### src/rtl/gpio_controller_n.sv
// gpio_controller_n: memory-mapped GPIO with WIDTH configurable-direction
// pins, a synchronised input path, atomic output set/clear, and per-pin
// rising/falling edge capture into a write-1-to-clear STATUS register.
//
// Bus protocol: a single-cycle, zero-wait-state access. An access is
// presented when Adr_in falls inside the 32-byte window. A write is accepted
// at the clk edge that samples hit & MemWrite_in. Read data is
// combinational from registered state in the same cycle. There is no
// valid/ready handshake because the peripheral is always ready.
module gpio_controller_n #(
  parameter int          WIDTH       = 8,
  parameter logic [31:0] BASE_ADDR   = 32'h1001_0000,
  parameter int          SYNC_STAGES = 2
) (
  input  logic             clk,
  input  logic             rst,
  input  logic [31:0]      Adr_in,
  input  logic             MemWrite_in,
  input  logic [31:0]      Data_in,
  output logic [31:0]      Data_out,
  input  logic [WIDTH-1:0] gpio_port_in,
  output logic [WIDTH-1:0] gpio_port_out,
  output logic [WIDTH-1:0] gpio_oe,
  output logic             irq
);

  localparam logic [2:0] OFF_OUT     = 3'd0;
  localparam logic [2:0] OFF_DIR     = 3'd1;
  localparam logic [2:0] OFF_IN      = 3'd2;
  localparam logic [2:0] OFF_RISE_EN = 3'd3;
  localparam logic [2:0] OFF_FALL_EN = 3'd4;
  localparam logic [2:0] OFF_STATUS  = 3'd5;
  localparam logic [2:0] OFF_OUT_SET = 3'd6;
  localparam logic [2:0] OFF_OUT_CLR = 3'd7;

  logic             hit;
  logic [2:0]       offset;
  logic             wr_en;
  logic [WIDTH-1:0] wdata;

  logic [WIDTH-1:0] out_q;
  logic [WIDTH-1:0] dir_q;
  logic [WIDTH-1:0] rise_en_q;
  logic [WIDTH-1:0] fall_en_q;
  logic [WIDTH-1:0] status_q;

  logic [WIDTH-1:0] sync_q [SYNC_STAGES];
  logic [WIDTH-1:0] sync;
  logic [WIDTH-1:0] prev_q;
  logic [WIDTH-1:0] rise;
  logic [WIDTH-1:0] fall;
  logic [WIDTH-1:0] clr;
  logic [31:0]      rd_data;

  // Byte lanes and upper write bits carry no meaning here.
  logic unused_bits;
  assign unused_bits = ^{Adr_in[1:0], Data_in};

  assign hit    = (Adr_in[31:5] == BASE_ADDR[31:5]);
  assign offset = Adr_in[4:2];
  assign wr_en  = hit & MemWrite_in;
  assign wdata  = Data_in[WIDTH-1:0];

  assign sync = sync_q[SYNC_STAGES-1];
  assign rise = sync & ~prev_q & rise_en_q;
  assign fall = ~sync & prev_q & fall_en_q;
  assign clr  = (wr_en && offset == OFF_STATUS) ? wdata : '0;

  assign gpio_port_out = out_q;
  assign gpio_oe       = dir_q;
  assign irq           = |status_q;
  assign Data_out      = rd_data;

  // Input synchroniser chain followed by the one-cycle-delayed copy for edge detect.
  always_ff @(posedge clk or negedge rst) begin
    if (!rst) begin
      for (int i = 0; i < SYNC_STAGES; i++) sync_q[i] <= '0;
      prev_q <= '0;
    end else begin
      sync_q[0] <= gpio_port_in;
      for (int i = 1; i < SYNC_STAGES; i++) sync_q[i] <= sync_q[i-1];
      prev_q <= sync;
    end
  end

  // Register writes and STATUS update; a same-cycle edge beats a W1C clear.
  always_ff @(posedge clk or negedge rst) begin
    if (!rst) begin
      out_q     <= '0;
      dir_q     <= '0;
      rise_en_q <= '0;
      fall_en_q <= '0;
      status_q  <= '0;
    end else begin
      if (wr_en) begin
        case (offset)
          OFF_OUT:     out_q     <= wdata;
          OFF_DIR:     dir_q     <= wdata;
          OFF_RISE_EN: rise_en_q <= wdata;
          OFF_FALL_EN: fall_en_q <= wdata;
          OFF_OUT_SET: out_q     <= out_q | wdata;
          OFF_OUT_CLR: out_q     <= out_q & ~wdata;
          default:     ;
        endcase
      end
      status_q <= (status_q & ~clr) | rise | fall;
    end
  end

  // Read mux: zero-extended register contents, zero on a miss or write-only offset.
  always_comb begin
    rd_data = '0;
    if (hit) begin
      case (offset)
        OFF_OUT:     rd_data[WIDTH-1:0] = out_q;
        OFF_DIR:     rd_data[WIDTH-1:0] = dir_q;
        OFF_IN:      rd_data[WIDTH-1:0] = sync;
        OFF_RISE_EN: rd_data[WIDTH-1:0] = rise_en_q;
        OFF_FALL_EN: rd_data[WIDTH-1:0] = fall_en_q;
        OFF_STATUS:  rd_data[WIDTH-1:0] = status_q;
        default:     rd_data = '0;
      endcase
    end
  end

endmodule

### config.mk
export PLATFORM = asap7
export DESIGN_NAME = gpio_controller_n
export DESIGN_NICKNAME = d
export VERILOG_FILES = /design/src/rtl/gpio_controller_n.sv
export SDC_FILE = /design/constraint.sdc
export NUM_CORES = 1
export LEC_CHECK = 0
export BUFFER_PORTS_ARGS = -buffer_cell BUFx4_ASAP7_75t_R
export CELL_PAD_IN_SITES_DETAIL_PLACEMENT = 1
export CELL_PAD_IN_SITES_GLOBAL_PLACEMENT = 1
export CORE_MARGIN = 1
export CORE_UTILIZATION = 37
export CORNER = BC
export CTS_BUF_LIST = BUFx4_ASAP7_75t_R
export DETAILED_ROUTE_END_ITERATION = 8
export PLACE_DENSITY_LB_ADDON = 0.25
export SLEW_MARGIN = 20
export SYNTH_ARGS = -nofsm -noshare
export SYNTH_HDL_FRONTEND = slang
export SYNTH_SLANG_ARGS = --single-unit
### constraint.sdc
# times in ps, capacitances in fF
create_clock -name clk -period 209 [get_ports clk]
set_input_delay 31.35 -clock clk [delete_from_list [all_inputs] [get_ports clk]]
set_output_delay 31.35 -clock clk [all_outputs]
set_load 1 [all_outputs]
# ---- Word-level counts from Yosys, hierarchy flattened
# Index checks and enable logic that the tools add are counted.
dict set report word_totals {
  register_bits 64
  input_bits 75
  output_inout_bits 49
  wordCells 42
}
dict set report op_classes {
  eq_ne 8
  mux 4
  n_bitwise 14
  n_reduce_logical 8
}
# cell n
set op_table {}
lappend op_table {{8-bit AND} 6}
lappend op_table {{8-bit one-hot mux with 6 select lines} 1}
lappend op_table {{8-bit inverter} 4}
lappend op_table {{27-bit by 24-bit equality test with 1-bit output (second input constant)} 1}
lappend op_table {{8-bit bitwise OR} 3}
lappend op_table {{8-bit one-hot mux with 3 select lines} 1}
lappend op_table {{8-bit two-way mux} 2}
lappend op_table {{3-bit equality test (second input constant)} 4}
lappend op_table {{2-bit AND reduction} 4}
lappend op_table {{8-bit OR reduction} 1}
lappend op_table {{3-bit by 2-bit equality test with 1-bit output (second input constant)} 2}
lappend op_table {{3-bit by 1-bit equality test with 1-bit output (second input constant)} 1}
lappend op_table {{3-bit logical NOT} 1}
lappend op_table {{3-bit nonzero test} 1}
lappend op_table {{1-bit AND} 1}
lappend op_table {{1-bit logical AND} 1}

# ---- Logic depth before layout (Yosys ltp)
# Gate-level depths: netlist of the first run.
dict set report logic_depth {
  word_depth 8
  ltp_mapped 7
  ltp_nobuf 5
}

# ---- Least setup slack after synthesis of the first run
# OpenSTA, ideal clock, no wires.
dict set report synth_timing {
  path_kind {input -> register}
  startpoint {input Adr_in[14]}
  endpoint {register fall_en_q[5]}
  setup_ps 14.6
  arrival_ps 193.8
  required_ps 194.4
  slack_ps 0.6
  cell_stages 7
  path_buffers 2
  path_cell_list {OR4x1 -> OR5x2 -> OR4x1 -> BUFx3 -> BUFx3 -> NAND2x1 -> OA21x2}
}
dict set report synth_via {
  elab_chain_len 3
}
# element line
set synth_lines {}
lappend synth_lines {{start: declaration} 17} ;# input logic [31:0] Adr_in,
lappend synth_lines {{27-bit by 24-bit equality test with 1-bit output} 59} ;# assign hit = (Adr_in[31:5] == BASE_ADDR[31:5]);
lappend synth_lines {{1-bit AND} 61} ;# assign wr_en = hit & MemWrite_in;
lappend synth_lines {{2-bit AND reduction (no source line)} -}
lappend synth_lines {{end signal: assignment} 100} ;# OFF_FALL_EN: fall_en_q <= wdata;
lappend synth_lines {{end: declaration} 44} ;# logic [WIDTH-1:0] fall_en_q;
# Every way passes these cells.
# A chain may end at the register's enable or synchronous reset.

# ---- Worst setup path in the final report of the first run
dict set report layout_timing {
  startpoint {register status_q[0]}
  endpoint {output irq}
}
dict set report layout_via {
  elab_chain_len 1
}
# element line
set layout_lines {}
lappend layout_lines {{start: declaration} 45} ;# logic [WIDTH-1:0] status_q;
lappend layout_lines {{start signal: assignment} 106} ;# status_q <= (status_q & ~clr) | rise | fall;
lappend layout_lines {{8-bit OR reduction} 71} ;# assign irq = |status_q;
lappend layout_lines {{end: declaration} 24} ;# output logic irq
# Every way passes these cells.

==> impl_metrics.csv, run 1 <==
group,metric,value,unit
outcome,status,"finished clean",
cts,htree_levels,3,
sta,clock_skew,2.32,ps
floorplan,rows,42,
cts,cts_tree,"built",
power,leakage,37.7,nW
power,vdd_drop_max,3270,µV
power,combPwrFrac,16.4,%
place,pre_cts_slack,-14.5,ps
detailed_routing,antenna_left,0,
critical_path,critPathRequiredTime,178,ps
power,total_power,835,µW
place,io_buffer_count,73,
critical_path,endpoint,"irq",
cts,cts_sinks,64,
sta,finalCritPeriodShare,99.6,%
critical_path,r2r_slack,89,ps
global_routing,grt_pass1_vias,3715,
synth,seq_area_frac_synth,49.9,%
cts,cts_buffers,9,
sta,layout_setup_ws,0.795,ps
floorplan,die_h,13.5,µm
run,drv_cap,0,
critical_path,end_kind,"output port",
detailed_routing,drt_iter0_drc,111,
power,p_switching,248,µW
global_routing,grt_pass1_wl,1880,µm
power,seqPwrFrac,45.8,%
min_path,hold_path.class,"in2reg",
power,power_density,12800,nW/µm²
finish,final_common_cell,"BUFx4",
detailed_routing,drc,0,
sta,setup_viol,0,
critical_path,cp_data_arrival_time,177,ps
place,gp_congestion,0.540,
finish,antennaDiodeCount,0,
synth,netlist_area,48.6,µm²
floorplan,die_area,181,µm²
detailed_routing,wl_per_cell,2.07,µm
critical_path,r2r-start,"gpio_port_out[0]",
finish,drive_gt1_share,38.4,%
synth,syn_inst,338,
sta,worst_pin_slew,149,ps
floorplan,ios,124,
place,place_area,61.5,µm²
finish,layout.nets,586,
floorplan,coreArea,129,µm²
floorplan,chipWidth,13.5,µm
cts,clkLatencyLatePin,47,ps
critical_path,regToRegEndpoint,"gpio_port_out[0]",
global_routing,grt_start_max_net_pins,65,
power,clockPowerShare,37.8,%
detailed_routing,routed_wl,1240,µm
global_routing,grt-ovfl-total,0,
sta,layout_min_cycle_time,208,ps
detailed_routing,num_vias,3795,
sta,finalSetupTns,0,ps
sta,rsz0062_at_grt,"true",
sta,fmax,4800,MHz
floorplan,start_util,37.6,%
sta,maxSlewViolCount,0,
power,p_int,588,µW
cts,clkTransAtPathRegs,16,ps
cts,cts_buffer_depth,2,
sta,timing.hold.ws,7.25,ps
critical_path,reg2reg_depth,4,
detailed_routing,firstDrtPassIters,2,
finish,syn_to_final_growth,33.9,%
cts,root_buffer,"BUFx4",
critical_path,critPathLaunch,"status_q[0]",
critical_path,crit_path_max_fanout,3,
critical_path,cp-start-kind,"register",
synth,ys_warn_count,1,
finish,final_area,65.1,µm²
sta,max_slew_margin,53.4,%
synth,ys_ff_latch,64,
synth,ys_types,25,
detailed_routing,via_per_inst,6.33,
power,swShare,29.7,%
place,place_hpwl,890,µm
synth,syn_area_per_cell,0.144,µm²
global_routing,grt.total_usage,8.65,%
sta,final_hold_viol_count,0,
finish,mostFrequentLayoutCells,"BUFx4 (68), DFFASRHQNx1 (64), TIEHIx1 (64)",
critical_path,crit_type,"reg2out",
[cell usage after synthesis]
library cell  count  area [µm²]
OA222x2           2       0.350
TIEHIx1           1      0.0437
TIELOx1           1      0.0437
OA21x2           32        3.27
AND4x1            3       0.306
OR3x1            21        1.84
NOR2x1           23        2.01
AND5x1            1       0.117
INVx1            47        2.06
NAND2x1          35        3.06
OA22x2           27        3.94
OR3x2             2       0.204
AO21x1            6       0.525
OR4x1             7       0.714
BUFx2            32        2.33
AOI21x1           1       0.117
NOR3x1            1       0.160
OAI21x1          10        1.17
BUFx6f            1       0.146
AND3x1           13        1.14
OR5x1             2       0.233
BUFx3             2       0.175
DFFASRHQNx1      64        24.3
OR5x2             2       0.262
OR2x2             2       0.175
[cell families (layout without fill, tap and decap cells)]
kind of cell           count (synthesis)  count (layout)  synth area share [%]
AND/OR/NAND/NOR                      112             112                  21.0
AO/OA/AOI/OAI                         78              78                  19.2
flip-flops                            64              64                  49.9
other                                  2              88                 0.180
buffers and inverters                 82             174                  9.68
[registers in the layout, indices dropped and copies added, names as in the netlist]
name           cells
gpio_port_out      8
gpio_oe            8
sync_q             8
fall_en_q          8
status_q           8
prev_q             8
rise_en_q          8
sync               8
[repair_timing]
action | 4_1_cts | 5_1_grt
pin swaps | 10 | 6
setup buffers | 0 | 4
hold buffers | 16 | 1
gates resized for setup | 12 | 10
endpoints found under the setup margin | 9 | 9
hold endpoints to repair | 8 | 2
[worst max-delay path: stages (launching register included)]
cell and delay [ps]:
DFFASRHQNx1 52, AND4x1 25, AND5x1 31, INVx1 8, BUFx4f 13
[layout make-up]
| cell class | instances | area [µm²] |
|---|---|---|
| clock inverter | 4 | 0.262 |
| fill | 916 | 64.1 |
| timing repair buffer | 111 | 11.2 |
| inverter | 47 | 2.06 |
| sequential | 64 | 24.3 |
| multi-input combinational | 190 | 19.8 |
| tap | 84 | 2.45 |
| clock buffer | 12 | 1.22 |
| tie | 88 | 3.85 |
[metal layers]
metal,track usage (%),wire length [µm]
M4,2.56,105
M3,17.2,604
M5,4.57,79
M6,0,0
M2,18.3,454
M7,0,0
[metrics by stage]
stage,util [%],cells
floorplan,-,424
global placement,47.6,563
detailed placement,47.6,563
CTS,50.0,595
global route,50.4,600
finish,50.4,600
[power by group through the flow]
stage               Sequential (mW)  Combinational (mW)  Clock, mW
detailed placement            0.392               0.127          0
CTS                           0.383               0.136      0.318
floorplan                     0.391              0.0794          0
global placement              0.392               0.126          0
finish                        0.383               0.137      0.316
global route                  0.383               0.144      0.334
[worst min path at each step]
stage                        end  cells after the start  slack [ps]       start
floorplan           fall_en_q[0]                      0          14         rst
finish                gpio_oe[0]                      2           7  Data_in[0]
global route          gpio_oe[6]                      2           4  Data_in[6]
global placement         sync[1]                      1          31   sync_q[9]
detailed placement       sync[2]                      1          31  sync_q[10]
CTS                 fall_en_q[6]                      2           6  Data_in[6]
No activity file was read; power rests on OpenSTA's default activity.
==> run 2: changes to the inputs <==
--- a/config.mk
+++ b/config.mk
@@ -14,6 +14,8 @@
 export CTS_BUF_LIST = BUFx4_ASAP7_75t_R
 export DETAILED_ROUTE_END_ITERATION = 8
 export PLACE_DENSITY_LB_ADDON = 0.25
+export REMOVE_ABC_BUFFERS = 1
+export SETUP_SLACK_MARGIN = 50.0
 export SLEW_MARGIN = 20
 export SYNTH_ARGS = -nofsm -noshare
 export SYNTH_HDL_FRONTEND = slang
==> run 2 against run 1 <==
Final area increased by 6.9%. Sequential cell count unchanged. First-iteration DRC count decreased by 37%. Critical path depth increased by 3. Maximum frequency about the same. Combinational power about the same. Clock-buffer cell count decreased by 1. Core utilization increased by 3.5 points. Clock power decreased by 4%. Routed wire length increased by 0.40%. Global-route usage about the same. Highest routed layer unchanged.
==> impl_metrics.csv, run 2 (synthesized netlist as in run 1, its figures left out) <==
group,metric,value,unit
outcome,status,"finished clean",
power,seqPwrFrac,46.4,%
sta,maxSlewViolCount,0,
floorplan,ios,124,
sta,finalSetupTns,0,ps
global_routing,grt-ovfl-total,0,
critical_path,cp_data_arrival_time,177,ps
finish,final_util,53.9,%
detailed_routing,routed_wl,1250,µm
place,io_buffer_count,73,
detailed_routing,firstDrtPassIters,3,
power,vdd_drop_max,3900,µV
detailed_routing,via_per_inst,6.28,
critical_path,r2r-start,"gpio_port_out[6]",
floorplan,coreArea,129,µm²
critical_path,crit_path_max_fanout,4,
critical_path,cp_cell_sequence,"BUFx6f > OR4x1 > OR5x2 > OR3x2 > BUFx6f > AOI21x1 > BUFx4f",
detailed_routing,wl_m2,463,µm
sta,setup_viol,0,
power,combPwrFrac,16.8,%
critical_path,end_kind,"output port",
min_path,hold_path.class,"in2async",
floorplan,die_h,13.5,µm
cts,clkTransAtPathRegs,16,ps
power,power_density,11800,nW/µm²
global_routing,grt.total_usage,8.68,%
detailed_routing,m4_wirelength,116,µm
critical_path,r2r_slack,76,ps
detailed_routing,drt_iter0_drc,70,
cts,clkLatencyLatePin,46,ps
critical_path,crit_type,"in2out",
sta,finalCritPeriodShare,99.7,%
critical_path,cp-start-kind,"input port",
place,place_hpwl,900,µm
cts,cts_buffer_depth,2,
critical_path,critPathLaunch,"Adr_in[7]",
critical_path,max_stage_delay,34,ps
finish,syn_to_final_growth,43.2,%
global_routing,grt_pass1_vias,3804,
sta,layout_min_cycle_time,208,ps
sta,worst_pin_slew,133,ps
critical_path,crit_path_frequent_cell,"BUFx6f",
cts,root_buffer,"BUFx4",
sta,final_hold_viol_count,0,
global_routing,grt_pass1_wl,1940,µm
critical_path,regToRegEndpoint,"gpio_port_out[6]",
critical_path,reg2reg_depth,5,
critical_path,critPathRequiredTime,178,ps
critical_path,critical_path.slowest_cell,"OR5x2",
floorplan,die_area,181,µm²
cts,cts_sinks,64,
detailed_routing,drc,0,
cts,htree_levels,3,
detailed_routing,num_vias,3898,
power,p_int,577,µW
finish,mostFrequentLayoutCells,"DFFASRHQNx1 (64), TIEHIx1 (64), BUFx4 (55)",
run,drv_cap,0,
place,placedCellCount,566,
finish,layout.nets,608,
sta,max_slew_margin,58.5,%
detailed_routing,antenna_left,0,
finish,drive_gt1_share,47.3,%
detailed_routing,wl_m3,626,µm
finish,finalNonFillerCells,621,
sta,fmax,4800,MHz
cts,cts_buffers,9,
power,clockPowerShare,36.7,%
cts,cts_tree,"built",
power,swShare,29.9,%
finish,antennaDiodeCount,0,
global_routing,grt_start_max_net_pins,65,
sta,clock_skew,2.67,ps
detailed_routing,wl_per_cell,2.01,µm
sta,rsz0062_at_grt,"true",
floorplan,start_util,37.6,%
place,gp_congestion,0.563,
power,p_switching,246,µW
floorplan,rows,42,
floorplan,chipWidth,13.5,µm
power,leakage,44.6,nW
-- run 2: cell types whose count changed in the layout (fill, tap and decap cells not counted), moves of 4 or more --
cell	before	now
BUFx4f	16	12
BUFx4	68	55
INVx2	3	8
BUFx3	14	32
INVx1	47	41
NOR2x2	4	15
NOR2x1	19	8
NAND2x1	35	21
NAND2x2	0	14
BUFx6f	8	29
-- run 2: metal layers --
layer  GRT usage, %  share of wire (%)  up-vias
M4             2.50                9.3       50
M1                -                  -     1416
M5             3.02                3.4        0
M3             17.8                 50      218
M2             19.1                 37     2214
M6                0                  0        0
M7                0                  0        -
-- run 2: what timing repair did --
item / CTS / global route
hold buffers: 16 / 0
cloned: 1 / 0
setup buffers: 8 / 15
pin swaps: 20 / 14
setup endpoints to repair: 51 / 62
gates resized for setup: 48 / 45
hold endpoints to repair: 8 / 0
-- run 2: power by group through the flow --
| stage | Combinational [mW] | Clock [mW] | Sequential, mW |
|---|---|---|---|
| global placement | 0.124 | 0 | 0.392 |
| global route | 0.146 | 0.321 | 0.383 |
| finish | 0.139 | 0.303 | 0.382 |
| CTS | 0.135 | 0.304 | 0.383 |
| detailed placement | 0.126 | 0 | 0.392 |
| floorplan | 0.0683 | 0 | 0.391 |
-- run 2: worst max-delay path by stage --
stage,cells after the start,end
detailed placement,8,fall_en_q[1]
global placement,8,fall_en_q[7]
finish,7,Data_out[4]
floorplan,5,gpio_oe[0]
CTS,7,Data_out[1]
global route,7,Data_out[4]
-- run 2: layout make-up --
type | count | area, µm²
Fill cell | 924 | 59.6
Sequential cell | 64 | 24.3
Multi-Input combinational cell | 190 | 21.4
Timing Repair Buffer | 133 | 14.1
Tie cell | 88 | 3.85
Tap cell | 84 | 2.45
Inverter | 47 | 2.14
Clock buffer | 11 | 1.12
Clock inverter | 4 | 0.277
-- run 2: critical path, delay by kind of cell --
family	cells	cell delay, ps
buffers and inverters	3	40
AND/OR/NAND/NOR	3	90
AO/OA/AOI/OAI	1	12
-- run 2: stage by stage --
stage	cell area (µm²)	hold WS [ps]	setup WS (ps)	power, mW
after floorplan	49.7	14.4	-5.55	0.460
after global placement	61.8	30.9	-16.7	0.516
after detailed placement	61.8	31.4	-18.1	0.518
after CTS	66.7	6.34	1.01	0.822
after global routing	69.6	-0.0626	-3.06	0.849
final	69.6	2.27	0.610	0.824
